File: config.mk
export PLATFORM = ihp-sg13g2
export DESIGN_NAME = mc_control_unit_flat
export DESIGN_NICKNAME = d
export VERILOG_FILES = /design/src/rtl/mc_control_unit_if.sv /design/src/rtl/mc_control_unit.sv /design/src/flat_wrapper.sv
export SDC_FILE = /design/constraint.sdc
export NUM_CORES = 1
export LEC_CHECK = 0
export ABC_AREA = 1
export BUFFER_PORTS_ARGS = -buffer_cell sg13g2_buf_2
export CAP_MARGIN = 20
export CORE_UTILIZATION = 24
export CTS_CLUSTER_SIZE = 8
export DETAILED_ROUTE_END_ITERATION = 7
export PLACE_DENSITY = 0.41
export SLEW_MARGIN = 20
export SYNTH_ARGS = -nofsm -noshare
export SYNTH_HDL_FRONTEND = slang
export SYNTH_SLANG_ARGS = --single-unit
File: constraint.sdc
create_clock -name clk -period 1.7 [get_ports clk]
set_input_delay 0.34 -clock clk [delete_from_list [all_inputs] [get_ports clk]]
set_output_delay 0.34 -clock clk [all_outputs]
set_load 0.02 [all_outputs]
File: src/rtl/mc_control_unit_if.sv
// mc_control_unit_if: instruction/data memory and mul/div handshake bundle for mc_control_unit
// Signals: imem_req/imem_ready/ir_write (fetch), dmem_req/dmem_we/dmem_ready (data access),
//   muldiv_start/muldiv_op/muldiv_done (mul/div unit).
// master = control unit side, slave = memory / mul-div side.
interface mc_control_unit_if;
    logic       imem_req;
    logic       imem_ready;
    logic       ir_write;
    logic       dmem_req;
    logic       dmem_we;
    logic       dmem_ready;
    logic       muldiv_start;
    logic [2:0] muldiv_op;
    logic       muldiv_done;
    modport master (
        output imem_req, ir_write, dmem_req, dmem_we, muldiv_start, muldiv_op,
        input  imem_ready, dmem_ready, muldiv_done
    );
    modport slave (
        input  imem_req, ir_write, dmem_req, dmem_we, muldiv_start, muldiv_op,
        output imem_ready, dmem_ready, muldiv_done
    );
endinterface

File: src/rtl/mc_control_unit.sv
// mc_control_unit: multi-cycle RV32I control FSM sequencing FETCH/DECODE/EXEC/MEM/WB with TRAP
// Ports: clk, rst (asynchronous, active-high); bus (mc_control_unit_if.master) for memory and
//   mul/div handshakes; opcode/funct3/funct7 from the IR; br_taken from the ALU;
//   pc_write/pc_src, alu_src/alu_op, reg_write/wb_sel to the datapath; illegal/trapped/state status.
// Build option: define CU_RV32M_EN to accept RV32M (funct7=0000001) and sequence the mul/div unit.
module mc_control_unit #(
    parameter int MEM_TIMEOUT = 16,
    parameter int CNT_W = $clog2(MEM_TIMEOUT + 1)
) (
    input  logic              clk,
    input  logic              rst,
    mc_control_unit_if.master bus,
    input  logic [6:0]        opcode,
    input  logic [2:0]        funct3,
    input  logic [6:0]        funct7,
    input  logic              br_taken,
    output logic              pc_write,
    output logic [1:0]        pc_src,
    output logic [1:0]        alu_src,
    output logic [3:0]        alu_op,
    output logic              reg_write,
    output logic [1:0]        wb_sel,
    output logic              illegal,
    output logic              trapped,
    output logic [2:0]        state
);
    // a disabled timeout still needs a 1-bit counter to keep the logic well-formed
    localparam int CW = CNT_W < 1 ? 1 : CNT_W;
`ifdef CU_RV32M_EN
    localparam logic M_EN = 1'b1;
`else
    localparam logic M_EN = 1'b0;
`endif
    localparam logic [6:0] OP_R = 7'b0110011, OP_I = 7'b0010011, OP_LOAD = 7'b0000011,
                           OP_STORE = 7'b0100011, OP_BRANCH = 7'b1100011, OP_JAL = 7'b1101111,
                           OP_JALR = 7'b1100111, OP_LUI = 7'b0110111, OP_AUIPC = 7'b0010111;
    localparam logic [3:0] ALU_ADD = 4'd0, ALU_SUB = 4'd1, ALU_AND = 4'd2, ALU_OR = 4'd3,
                           ALU_XOR = 4'd4, ALU_SLL = 4'd5, ALU_SRL = 4'd6, ALU_SRA = 4'd7,
                           ALU_SLT = 4'd8, ALU_SLTU = 4'd9;
    typedef enum logic [2:0] {
        FETCH = 3'b000, DECODE = 3'b001, EXEC = 3'b010, MEM = 3'b011, WB = 3'b100, TRAP = 3'b111
    } state_t;
    typedef enum logic [2:0] {
        C_ALU, C_LOAD, C_STORE, C_BRANCH, C_JAL, C_JALR, C_UPPER, C_MULDIV
    } cls_t;
    state_t        st, nxt;
    cls_t          cls, dcls;
    logic          dlegal, ready, timeout, md_done;
    logic [CW-1:0] cnt;
    logic [3:0]    rop;
`ifdef CU_RV32M_EN
    logic ex_d;
    assign md_done = bus.muldiv_done;
    always_ff @(posedge clk or posedge rst)
        if (rst) ex_d <= 1'b0;
        else ex_d <= st == EXEC;
`else
    logic unused_done;
    assign md_done = 1'b1;
    assign unused_done = bus.muldiv_done;
`endif
    always_comb begin
        dcls = C_ALU;
        dlegal = 1'b1;
        case (opcode)
            OP_R: begin
                dcls = M_EN && funct7 == 7'b0000001 ? C_MULDIV : C_ALU;
                dlegal = funct7 == 7'b0000000 || (M_EN && funct7 == 7'b0000001) ||
                         (funct7 == 7'b0100000 && (funct3 == 3'b000 || funct3 == 3'b101));
            end
            OP_I: dlegal = funct3 == 3'b001 ? funct7 == 7'b0000000 :
                           funct3 == 3'b101 ? (funct7 == 7'b0000000 || funct7 == 7'b0100000) : 1'b1;
            OP_LOAD: dcls = C_LOAD;
            OP_STORE: dcls = C_STORE;
            OP_BRANCH: dcls = C_BRANCH;
            OP_JAL: dcls = C_JAL;
            OP_JALR: dcls = C_JALR;
            OP_LUI, OP_AUIPC: dcls = C_UPPER;
            default: dlegal = 1'b0;
        endcase
    end
    // funct7[5] selects SUB only for R-type; for shifts it selects SRA in both R and I forms
    always_comb
        case (funct3)
            3'b000: rop = opcode == OP_R && funct7[5] ? ALU_SUB : ALU_ADD;
            3'b001: rop = ALU_SLL;
            3'b010: rop = ALU_SLT;
            3'b011: rop = ALU_SLTU;
            3'b100: rop = ALU_XOR;
            3'b101: rop = funct7[5] ? ALU_SRA : ALU_SRL;
            3'b110: rop = ALU_OR;
            default: rop = ALU_AND;
        endcase
    assign ready = st == FETCH ? bus.imem_ready : bus.dmem_ready;
    assign timeout = MEM_TIMEOUT != 0 && cnt == CW'(MEM_TIMEOUT) && !ready;
    always_comb begin
        nxt = st;
        case (st)
            FETCH: nxt = ready ? DECODE : timeout ? TRAP : FETCH;
            DECODE: nxt = dlegal ? EXEC : TRAP;
            EXEC: nxt = cls == C_BRANCH ? FETCH :
                        (cls == C_LOAD || cls == C_STORE) ? MEM :
                        (cls == C_MULDIV && !md_done) ? EXEC : WB;
            MEM: nxt = ready ? (cls == C_STORE ? FETCH : WB) : timeout ? TRAP : MEM;
            WB: nxt = FETCH;
            default: nxt = TRAP;
        endcase
    end
    always_ff @(posedge clk or posedge rst)
        if (rst) begin
            st <= FETCH;
            cls <= C_ALU;
            cnt <= '0;
        end else begin
            st <= nxt;
            if (st == DECODE) cls <= dcls;
            if ((nxt == FETCH || nxt == MEM) && nxt != st) cnt <= '0;
            else if ((st == FETCH || st == MEM) && !ready) cnt <= cnt + 1'b1;
        end
    always_comb begin
        bus.imem_req = 1'b0;
        bus.ir_write = 1'b0;
        bus.dmem_req = 1'b0;
        bus.dmem_we = 1'b0;
        bus.muldiv_start = 1'b0;
        pc_write = 1'b0;
        pc_src = 2'b00;
        alu_src = 2'b00;
        alu_op = ALU_ADD;
        reg_write = 1'b0;
        wb_sel = 2'b00;
        illegal = 1'b0;
        trapped = 1'b0;
        if (!rst)
            case (st)
                FETCH: begin
                    bus.imem_req = 1'b1;
                    bus.ir_write = bus.imem_ready;
                end
                DECODE: illegal = !dlegal;
                EXEC: begin
                    alu_src = cls == C_ALU ? (opcode == OP_R ? 2'b00 : 2'b01) :
                              (cls == C_LOAD || cls == C_STORE || cls == C_JALR) ? 2'b01 :
                              (cls == C_JAL || cls == C_UPPER) ? 2'b10 : 2'b00;
                    alu_op = cls == C_ALU ? rop : cls == C_BRANCH ? ALU_SUB : ALU_ADD;
                    pc_write = cls == C_BRANCH;
                    pc_src = {1'b0, cls == C_BRANCH && br_taken};
`ifdef CU_RV32M_EN
                    bus.muldiv_start = cls == C_MULDIV && !ex_d;
`endif
                end
                MEM: begin
                    bus.dmem_req = 1'b1;
                    bus.dmem_we = cls == C_STORE;
                    pc_write = cls == C_STORE && bus.dmem_ready;
                end
                WB: begin
                    reg_write = 1'b1;
                    pc_write = 1'b1;
                    wb_sel = cls == C_LOAD ? 2'b01 : (cls == C_JAL || cls == C_JALR) ? 2'b10 :
                             cls == C_MULDIV ? 2'b11 : 2'b00;
                    pc_src = cls == C_JAL ? 2'b01 : cls == C_JALR ? 2'b10 : 2'b00;
                end
                TRAP: trapped = 1'b1;
                default: ;
            endcase
    end
    assign bus.muldiv_op = rst ? 3'b000 : funct3;
    assign state = st;
endmodule

File: src/flat_wrapper.sv
// flat-port wrapper written by rule: the top's interface ports become plain ports
module mc_control_unit_flat 
#(
    parameter int MEM_TIMEOUT = 16,
    parameter int CNT_W = $clog2(MEM_TIMEOUT + 1)
)
  (clk, rst, opcode, funct3, funct7, br_taken, pc_write, pc_src, alu_src, alu_op, reg_write, wb_sel, illegal, trapped, state, bus_imem_req, bus_ir_write, bus_dmem_req, bus_dmem_we, bus_muldiv_start, bus_muldiv_op, bus_imem_ready, bus_dmem_ready, bus_muldiv_done);
  mc_control_unit_if bus_i ();
  input  logic clk;
  input  logic rst;
  input  logic [6:0] opcode;
  input  logic [2:0] funct3;
  input  logic [6:0] funct7;
  input  logic br_taken;
  output logic pc_write;
  output logic [1:0] pc_src;
  output logic [1:0] alu_src;
  output logic [3:0] alu_op;
  output logic reg_write;
  output logic [1:0] wb_sel;
  output logic illegal;
  output logic trapped;
  output logic [2:0] state;
  output wire logic [$bits(bus_i.imem_req)-1:0] bus_imem_req;
  output wire logic [$bits(bus_i.ir_write)-1:0] bus_ir_write;
  output wire logic [$bits(bus_i.dmem_req)-1:0] bus_dmem_req;
  output wire logic [$bits(bus_i.dmem_we)-1:0] bus_dmem_we;
  output wire logic [$bits(bus_i.muldiv_start)-1:0] bus_muldiv_start;
  output wire logic [$bits(bus_i.muldiv_op)-1:0] bus_muldiv_op;
  input wire logic [$bits(bus_i.imem_ready)-1:0] bus_imem_ready;
  input wire logic [$bits(bus_i.dmem_ready)-1:0] bus_dmem_ready;
  input wire logic [$bits(bus_i.muldiv_done)-1:0] bus_muldiv_done;
  assign bus_imem_req = bus_i.imem_req;
  assign bus_ir_write = bus_i.ir_write;
  assign bus_dmem_req = bus_i.dmem_req;
  assign bus_dmem_we = bus_i.dmem_we;
  assign bus_muldiv_start = bus_i.muldiv_start;
  assign bus_muldiv_op = bus_i.muldiv_op;
  assign bus_i.imem_ready = bus_imem_ready;
  assign bus_i.dmem_ready = bus_dmem_ready;
  assign bus_i.muldiv_done = bus_muldiv_done;
  mc_control_unit #(.MEM_TIMEOUT(MEM_TIMEOUT), .CNT_W(CNT_W)) u_core (.clk(clk), .rst(rst), .bus(bus_i), .opcode(opcode), .funct3(funct3), .funct7(funct7), .br_taken(br_taken), .pc_write(pc_write), .pc_src(pc_src), .alu_src(alu_src), .alu_op(alu_op), .reg_write(reg_write), .wb_sel(wb_sel), .illegal(illegal), .trapped(trapped), .state(state));
endmodule
== After elaboration in Yosys (flattened, before gate mapping) ==
Index checks and enable logic that the tools add are counted.

* Add/sub/neg operators: 1
* Equal/unequal tests: 31
* Muxes and demuxes: 55
* Reduce and logical (&&, ||, !) cells: 26

{| class="wikitable"
|+ Operators by type and width
! cell !! count
|-
| $eq 7x6->1 const B || 4
|-
| $pmux 4 s7 || 1
|-
| $eq 3x3->1 const B || 9
|-
| $mux 3 || 9
|-
| $mux 2 || 13
|-
| $mux 1 || 22
|-
| $eq 3x2->1 const B || 7
|-
| $eq 7x7->1 const B || 3
|-
| $pmux 3 s6 || 1
|-
| $pmux 3 s5 || 1
|-
| $eq 7x5->1 const B || 2
|-
| $logic_not 3->1 || 4
|-
| $mux 4 || 3
|-
| $mux 5 || 2
|-
| $eq 3x1->1 const B || 3
|-
| $logic_or 1x1->1 || 9
|-
| $eq 7x2->1 const B || 1
|-
| $logic_and 1x1->1 || 7
|-
| $logic_not 7->1 || 1
|-
| $reduce_or 7->1 || 1
|-
| $pmux 1 s3 || 2
|-
| $add 5x1->5 const B || 1
|-
| $eq 5x5->1 const B || 1
|-
| $pmux 2 s2 || 1
|-
| 4 further kinds || 5
|}

* Flip-flop bits (word level): 11
* Input port bits: 23
* Output and inout port bits: 25
* Word-level logic and storage cells: 116

== Logic depth before layout (Yosys ltp) ==
Gate-level depths: netlist of the first run.

* Depth in word-level cells: 11
* Mapped depth: 11
* Gate-level depth less buffers: 11

== Worst setup path before layout of the first run ==
Ideal clock, no wire load.

* Path kind: input to output
* From: in opcode[0]
* To: out alu_op[0]
* Arrival: 1.052 ns
* Data required time: 1.360 ns
* Path slack: 0.308 ns
* Stages on the path: 10
* Path buffers: 0
* Cells stage by stage: nand2_1 -> nor2_2 -> nand3_1 -> nor2b_1 -> inv_1 -> o21ai_1 -> nand3_1 -> o21ai_1 -> nand2_1 -> a21oi_1

* Longest elaborated chain between the ends: 7

{| class="wikitable"
|+ Ends and longest elaborated chain
! element !! line !! RTL
|-
| start: declaration || flat_wrapper.sv:11 || <nowiki>input logic [6:0] opcode;</nowiki>
|-
| $eq 7x6->1 || mc_control_unit.sv:85 || <nowiki>3'b000: rop = opcode == OP_R && funct7[5] ? ALU_SUB : ALU_ADD;</nowiki>
|-
| $logic_and 1x1->1 || mc_control_unit.sv:85 ||
|-
| $mux 1 || mc_control_unit.sv:85 ||
|-
| $pmux 4 s7 || mc_control_unit.sv:84 || <nowiki>case (funct3)</nowiki>
|-
| $mux 4 || mc_control_unit.sv:145 || <nowiki>alu_op = cls == C_ALU ? rop : cls == C_BRANCH ? ALU_SUB : ALU_ADD;</nowiki>
|-
| $mux 4 || mc_control_unit.sv:135 || <nowiki>case (st)</nowiki>
|-
| $mux 4 || mc_control_unit.sv:134 || <nowiki>if (!rst)</nowiki>
|-
| end: declaration || flat_wrapper.sv:18 || <nowiki>output logic [3:0] alu_op;</nowiki>
|}

Every way passes these cells.

== Worst setup path after layout of the first run ==
* From: in opcode[1]
* To: out alu_op[0]

The elaborated chain is that of the path after synthesis.

==> results of run 1 <==
## logic make-up (layout without fill, tap and decap cells)
kind of cell,count (synthesis),count (layout),synth area share (%)
other,1,1,0.3653
flip-flops,11,11,27.12
buffers and inverters,30,84,9.315
XOR/XNOR,6,6,4.384
AND/OR/NAND/NOR,110,110,47.86
AO/OA/AOI/OAI,23,23,10.96
## power by group
part / switching, W / internal [W]
combinational: 0.0000319 / 0.0000293
clock: 0.0000530 / 0.0000665
sequential: 0.000000509 / 0.000329
total: 0.0000854 / 0.000425
## state kept, by name (all words and copies together), names as in the netlist
signal / flops
u_core.state: 3
u_core.cnt: 5
u_core.cls: 3
## repair_timing
item | 4_1_cts | 5_1_grt
setup buffers | 0 | 4
resized for setup | 0 | 6
setup endpoints to repair | 0 | 2
## routing by layer
layer | global-route usage [%] | routed length, µm | up-vias
Metal1 | - | - | 698
Metal2 | 10.48 | 2646 | 530
Metal3 | 6.781 | 2175 | 4
Metal4 | 0 | 5 | 0
Metal5 | 0 | 0 | -
## stage by stage
stage,hold slack [ns],utilization [%],setup TNS (ns)
2_1_floorplan,0.3088,-,0
3_3_place_gp,0.3294,30.46,0
3_5_place_dp,0.3253,30.46,0
4_1_cts,0.3379,31.08,0
5_1_grt,0.3634,32.39,-0.004814
6_report,0.3361,32.39,0
## worst max-delay path by stage
stage                              start   endpoint  slack, ns  cells after the start
2_1_floorplan                  opcode[0]  alu_op[0]       0.31                     10
3_3_place_gp                   opcode[0]  alu_op[0]       0.09                     12
3_5_place_dp                   opcode[0]  alu_op[0]       0.10                     12
4_1_cts        u_core.state[2]$_DFF_PP0_    illegal       0.05                      8
5_1_grt                        opcode[1]  alu_op[0]     -0.005                     12
6_report                       opcode[1]  alu_op[0]       0.11                     12
## layout by cell type, fill, tap and decap left out, drive strengths merged
| cell | instances |
|---|---|
| a21oi | 15 |
| a221oi | 1 |
| a22oi | 2 |
| and2 | 3 |
| and3 | 1 |
| buf | 55 |
| dfrbpq | 11 |
| inv | 29 |
| nand2 | 31 |
| nand2b | 3 |
| nand3 | 18 |
| nand4 | 1 |
| nor2 | 36 |
| nor2b | 3 |
| nor3 | 11 |
| nor4 | 2 |
| o21ai | 5 |
| or2 | 1 |
| tielo | 1 |
| xnor2 | 4 |
| xor2 | 2 |
## cell type report
class,count,share of cell area (%)
multi-input cells,139,49.50
flip-flops and latches,11,21.09
repair buffers,52,20.53
inverters,28,6.676
clock buffers,3,1.705
tie cells,1,0.2841
clock inverters,1,0.2131
## critical path: stages
cell and delay [ns]:
buf_16 0.05, nand2_2 0.05, nor2_2 0.08, nand3_1 0.11, nor2b_1 0.10, inv_1 0.06
o21ai_1 0.05, nand3_1 0.09, o21ai_1 0.06, nand2_1 0.08, a21oi_2 0.10, buf_8 0.09
==> summary.txt, run 1 <==
Synth
  – Yosys reg bits: 11
  – Most frequent cell after synthesis: nor2_1
  – Cells after Synth: 181
  – Synth cell count leaders: nor2_1 (30), inv_1 (26), nand2_1 (24)
  – Mean Syn Cell Area: 10.98 µm²
  – Post-Syn Nets: 204
  – Synth area leaders: dfrbpq_1 (27%), nor2_1 (11%), nand2_1 (8.8%)
  – Cell taking the most area after synthesis: dfrbpq_1
  – Post-synth top flop: dfrbpq_1
  – Synth top area share: 27.12%
  – Post-synthesis sequential area ratio: 27.12%
  – Cell Area, Synth: 1987 µm²
  – Synth warn: 1
  – Synth unique cells: 27

STA
  – Slew @ Worst Pin: 0.2324 ns
  – Clock skew: 0.002913 ns
  – Hold Vio Cnt, Final: 0
  – Fmax: 627.2 MHz
  – Pins over their fanout limit: 0
  – RSZ-0062 raised after global routing: yes
  – Relative slew slack: 90.73%
  – Final worst slack: 0.1056 ns
  – Max-slew violations: 0
  – Final min period: 1.594 ns
  – Final period util: 93.79%
  – Setup violators final: 0

Clock tree
  – CTS Buffer Depth: 2
  – Reg clk slew, reported paths: 0.04 ns
  – CTS H-Tree Depth: 1
  – CTS hold repair buffers: 0
  – TritonCTS Buffers: 3
  – Worst skew pair latency: 0.17 ns
  – CTS root buffer: buf_4
  – CTS tree: done
  – Clk sinks: 11

Final layout
  – Area grow syn2layout: 28.58%
  – Area of the multi-input gates: 1265 µm²
  – Nets: 259
  – N_diodes: 0
  – Fin cells: 235
  – FF+latch area: 538.9 µm²
  – Fill cell count: 591
  – Design area: 2555 µm²
  – Proportion of layout cells with a drive suffix above 1: 28.94%

Floorplanning
  – Die width: 126.0 µm
  – Num ports: 48
  – Die area: 15,870 µm²
  – # Taps: 0
  – CORE AREA: 7887 µm²
  – Die Y: 126.0 µm
  – Initial core utilization: 25.19%
  – Placement row count: 23

Placed design
  – Place WS: 0.1037 ns
  – Post-DP Area: 2402 µm²
  – RD Place Congestion: 0.4970
  – Port bufs: 45
  – Number of instances in the placed design: 227
  – Final HPWL DP: 4128 µm

Global route
  – Number of global-route vias before repair: 1,293
  – First-pass GRT wire length: 7812 µm
  – Global route overflow: 0
  – Antenna violations before repair: 0
  – Gr usage total: 4.206%
  – Largest net degree at the start of global routing: 9

Critical path
  – R2R Setup Slk: 0.34 ns
  – Worst R2R End: u_core.cnt[4]$_DFFE_PP0P_
  – Startpoint types: input pin
  – Reg2Reg Depth: 10
  – Critical-path maximum fanout: 3
  – WP data required: 1.36 ns
  – Arrival time of the worst setup path: 1.25 ns
  – Type of element capturing the critical path: primary output
  – RR Startpoint: u_core.state[1]$_DFF_PP0_
  – Critical path class: input pin to primary output

Worst hold path
  – Hold Crit Class: flop to flop
  – Min-delay src: u_core.cnt[4]$_DFFE_PP0P_
  – Worst hold endpoint: u_core.cnt[4]$_DFFE_PP0P_
  – Hold depth: 2

Pwr
  – Peak VDD IR: 1.630 mV
  – Leakage: 334.5 nW
  – Pwr dens: 199.9 nW/µm²
  – Tot Pwr: 0.0005107 W

Routing
  – Via density: 5.243
  – DR iter-0 viols: 43
  – Drt total wl: 4827 µm
  – Wirelength per Cell: 20.54 µm
  – Vias: 1,232
  – DRC viols: 0
  – Final ANT Viol Nets: 0
  – Router iterations before antenna repair: 4

Run
  – Max-cap violation count: 0

Status
  – Status: complete, no violations
No activity file was read; power rests on OpenSTA's default activity.
==> run 2: changes to the inputs <==
--- a/config.mk
+++ b/config.mk
@@ -12,6 +12,7 @@
 export CTS_CLUSTER_SIZE = 8
 export DETAILED_ROUTE_END_ITERATION = 7
 export PLACE_DENSITY = 0.41
+export SETUP_SLACK_MARGIN = 0.3
 export SLEW_MARGIN = 20
 export SYNTH_ARGS = -nofsm -noshare
 export SYNTH_HDL_FRONTEND = slang
==> run 2 against run 1 <==
  * Core utilization up 2.6 points
  * Clock power about the same
  * Critical path type unchanged
  * Sequential share of layout area down 1.2 points
  * Global-route usage about the same
  * Sequential power about the same
==> summary.txt, run 2 (synthesized netlist as in run 1, its figures left out) <==
Status
  – Status: complete, no violations

Clock tree
  – CTS Buffer Depth: 2 (unchanged)
  – CTS tree: done
  – Reg clk slew, reported paths: 0.04 ns (about the same)
  – Clk sinks: 11 (unchanged)
  – Worst skew pair latency: 0.17 ns (about the same)
  – CTS H-Tree Depth: 1 (unchanged)
  – CTS hold repair buffers: 0 (unchanged)
  – CTS root buffer: buf_4
  – TritonCTS Buffers: 3 (unchanged)

Critical path
  – Critical-path maximum fanout: 2 (-1)
  – Worst path cell trace: buf_16 > nand2_2 > nor2_2 > nand3_1 > nor2b_2 > inv_2 > o21ai_1 > nand3_1 > o21ai_1 > nand2_1 > a21oi_2 > buf_8
  – CP max stage delay: 0.12 ns (about the same)
  – Arrival time of the worst setup path: 1.18 ns (-0.07 ns)
  – Startpoint types: input pin
  – Slowest stage cell, crit path: nand3_1
  – Critical path class: input pin to primary output
  – WP data required: 1.36 ns (about the same)
  – Type of element capturing the critical path: primary output

Placed design
  – RD Place Congestion: 0.4970 (unchanged)
  – Port bufs: 45 (unchanged)
  – Final HPWL DP: 4128 µm (unchanged)
  – Post-DP Area: 2402 µm² (unchanged)

Routing
  – Drt total wl: 5008 µm (+3.7%)
  – Metal4 Routed Length: 8 µm (+60%)
  – Via density: 5.184 (-1.1%)
  – Wirelength per Cell: 20.44 µm (-0.48%)
  – Final ANT Viol Nets: 0 (unchanged)
  – Metal3 wire length: 2185 µm (+0.46%)
  – Vias: 1,270 (+3.1%)
  – Router iterations before antenna repair: 4 (unchanged)
  – Routed Metal2 length: 2814 µm (+6.3%)
  – DRC viols: 0 (unchanged)
  – DR iter-0 viols: 53 (+23%)

Pwr
  – Peak VDD IR: 1.926 mV (+18%)
  – Pwr dens: 186.5 nW/µm² (-6.7%)
  – Pint: 0.0004286 W (+0.87%)
  – Sw Share: 16.67% (-0.049 points)
  – Sequential share of power: 64.2% (-0.3 points)
  – Clock power share: 23.2% (-0.3 points)
  – NetSw: 0.00008582 W (+0.51%)
  – Leakage: 325.0 nW (-2.9%)
  – Combinational power share: 12.6% (+0.6 points)

Global route
  – Largest net degree at the start of global routing: 9 (unchanged)
  – Number of global-route vias before repair: 1,313 (+1.5%)
  – Antenna violations before repair: 0 (unchanged)
  – Gr usage total: 4.245% (+0.039 points)
  – Global route overflow: 0 (unchanged)
  – First-pass GRT wire length: 7891 µm (+1.0%)

Floorplanning
  – Placement row count: 23 (unchanged)
  – Initial core utilization: 25.19% (unchanged)
  – # Taps: 0 (unchanged)
  – CORE AREA: 7887 µm² (unchanged)
  – Die area: 15,870 µm² (unchanged)
  – Die width: 126.0 µm (unchanged)
  – Num ports: 48 (unchanged)
  – Die Y: 126.0 µm (unchanged)

Final layout
  – Area grow syn2layout: 38.90%
  – Design area: 2760 µm² (+8.0%)
  – Area of the multi-input gates: 1325 µm² (+4.7%)
  – Core Util, Final: 34.99% (+2.6 points)
  – Proportion of layout cells with a drive suffix above 1: 37.96% (+9.0 points)
  – Nets: 269 (+3.9%)
  – FF+latch area: 547.9 µm² (+1.7%)
  – Number of flip-flops under the largest register name: 5 (unchanged)
  – Largest reg by FF count: u_core.cnt
  – N_diodes: 0 (unchanged)
  – Most frequent cells in the layout: buf_2 (42), nor2_1 (25), inv_1 (22), nand2_1 (20), nand3_1 (18)
  – Fill cell count: 585 (-1.0%)
  – Commonest non-fill, non-tap cell in the layout: buf_2

STA
  – WHS: 0.3361 ns (-0.00006300 ns)
  – Final period util: 89.29% (-4.5 points)
  – Final TNS setup: 0 ns (unchanged)
  – Max-slew violations: 0 (unchanged)
  – Fmax: 658.8 MHz (+5.0%)
  – Hold Vio Cnt, Final: 0 (unchanged)
  – Pins over their fanout limit: 0 (unchanged)
  – Setup violators final: 0 (unchanged)
  – Relative slew slack: 90.85% (+0.12 points)
  – Clock skew: 0.003145 ns (+0.0002323 ns)
  – RSZ-0062 raised after global routing: yes
  – Slew @ Worst Pin: 0.2294 ns (-0.003074 ns)
  – Final min period: 1.518 ns (-0.07644 ns)

Worst hold path
  – Hold Crit Class: flop to flop

Run
  – Max-cap violation count: 0 (unchanged)
==> run 2: area by class of cell <==
class | instances | area share (%)
clock buffers | 3 | 1.578
clock inverters | 1 | 0.1972
inverters | 28 | 6.509
multi-input cells | 139 | 47.99
flip-flops and latches | 11 | 19.86
tie cells | 1 | 0.2630
repair buffers | 62 | 23.60
==> run 2: stage by stage <==
step | cells | power, W | setup WS [ns]
6_report | 245 | 0.0005148 | 0.1820
5_1_grt | 245 | 0.0005389 | 0.07081
4_1_cts | 234 | 0.0005167 | 0.1216
3_5_place_dp | 227 | 0.0003888 | 0.1037
3_3_place_gp | 227 | 0.0003889 | 0.09356
2_1_floorplan | 181 | 0.0003591 | 0.3078
==> run 2: what timing repair did <==
action | 4_1_cts | 5_1_grt
gates resized for setup | 8 | 26
gates cloned | 0 | 0
setup endpoints to repair | 11 | 16
setup buffers | 3 | 11
pin swaps | 6 | 9
==> run 2: per-layer routing <==
metal   up-vias  GRT usage, %  part of all wire (%)
Metal5        -             0                     0
Metal4        0             0                  0.16
Metal3        2         6.759                    44
Metal2      549         10.69                    56
Metal1      719             -                     -
==> run 2: worst max-delay path, delay by kind of cell <==
kind            cells  cell delay, ns
simple gates        6            0.48
compound gates      3            0.19
buf+inv             3            0.18
==> run 2: power by group through the flow <==
stage / clock network, W / registers (W) / logic (W)
after detailed placement: 0 / 0.000333 / 0.0000554
after CTS: 0.000125 / 0.000330 / 0.0000618
after floorplan: 0 / 0.000333 / 0.0000258
after global placement: 0 / 0.000333 / 0.0000555
after global routing: 0.000136 / 0.000330 / 0.0000724
final: 0.000119 / 0.000331 / 0.0000647
==> run 2: final timing paths <==
path | start | endpoint | slack [ns] | cells after the start
max in group asynchronous | rst | u_core.cnt[3]$_DFFE_PP0P_ | 0.71 | 4
hold reg to reg | u_core.cnt[4]$_DFFE_PP0P_ | u_core.cnt[4]$_DFFE_PP0P_ | 0.34 | 2
hold / removal | u_core.cnt[4]$_DFFE_PP0P_ | u_core.cnt[4]$_DFFE_PP0P_ | 0.34 | 2
min in group asynchronous | rst | u_core.cls[1]$_DFFE_PP0P_ | 0.69 | 3
setup reg to reg | u_core.state[0]$_DFF_PP0_ | u_core.cnt[4]$_DFFE_PP0P_ | 0.34 | 10
setup / recovery | opcode[0] | alu_op[0] | 0.18 | 12
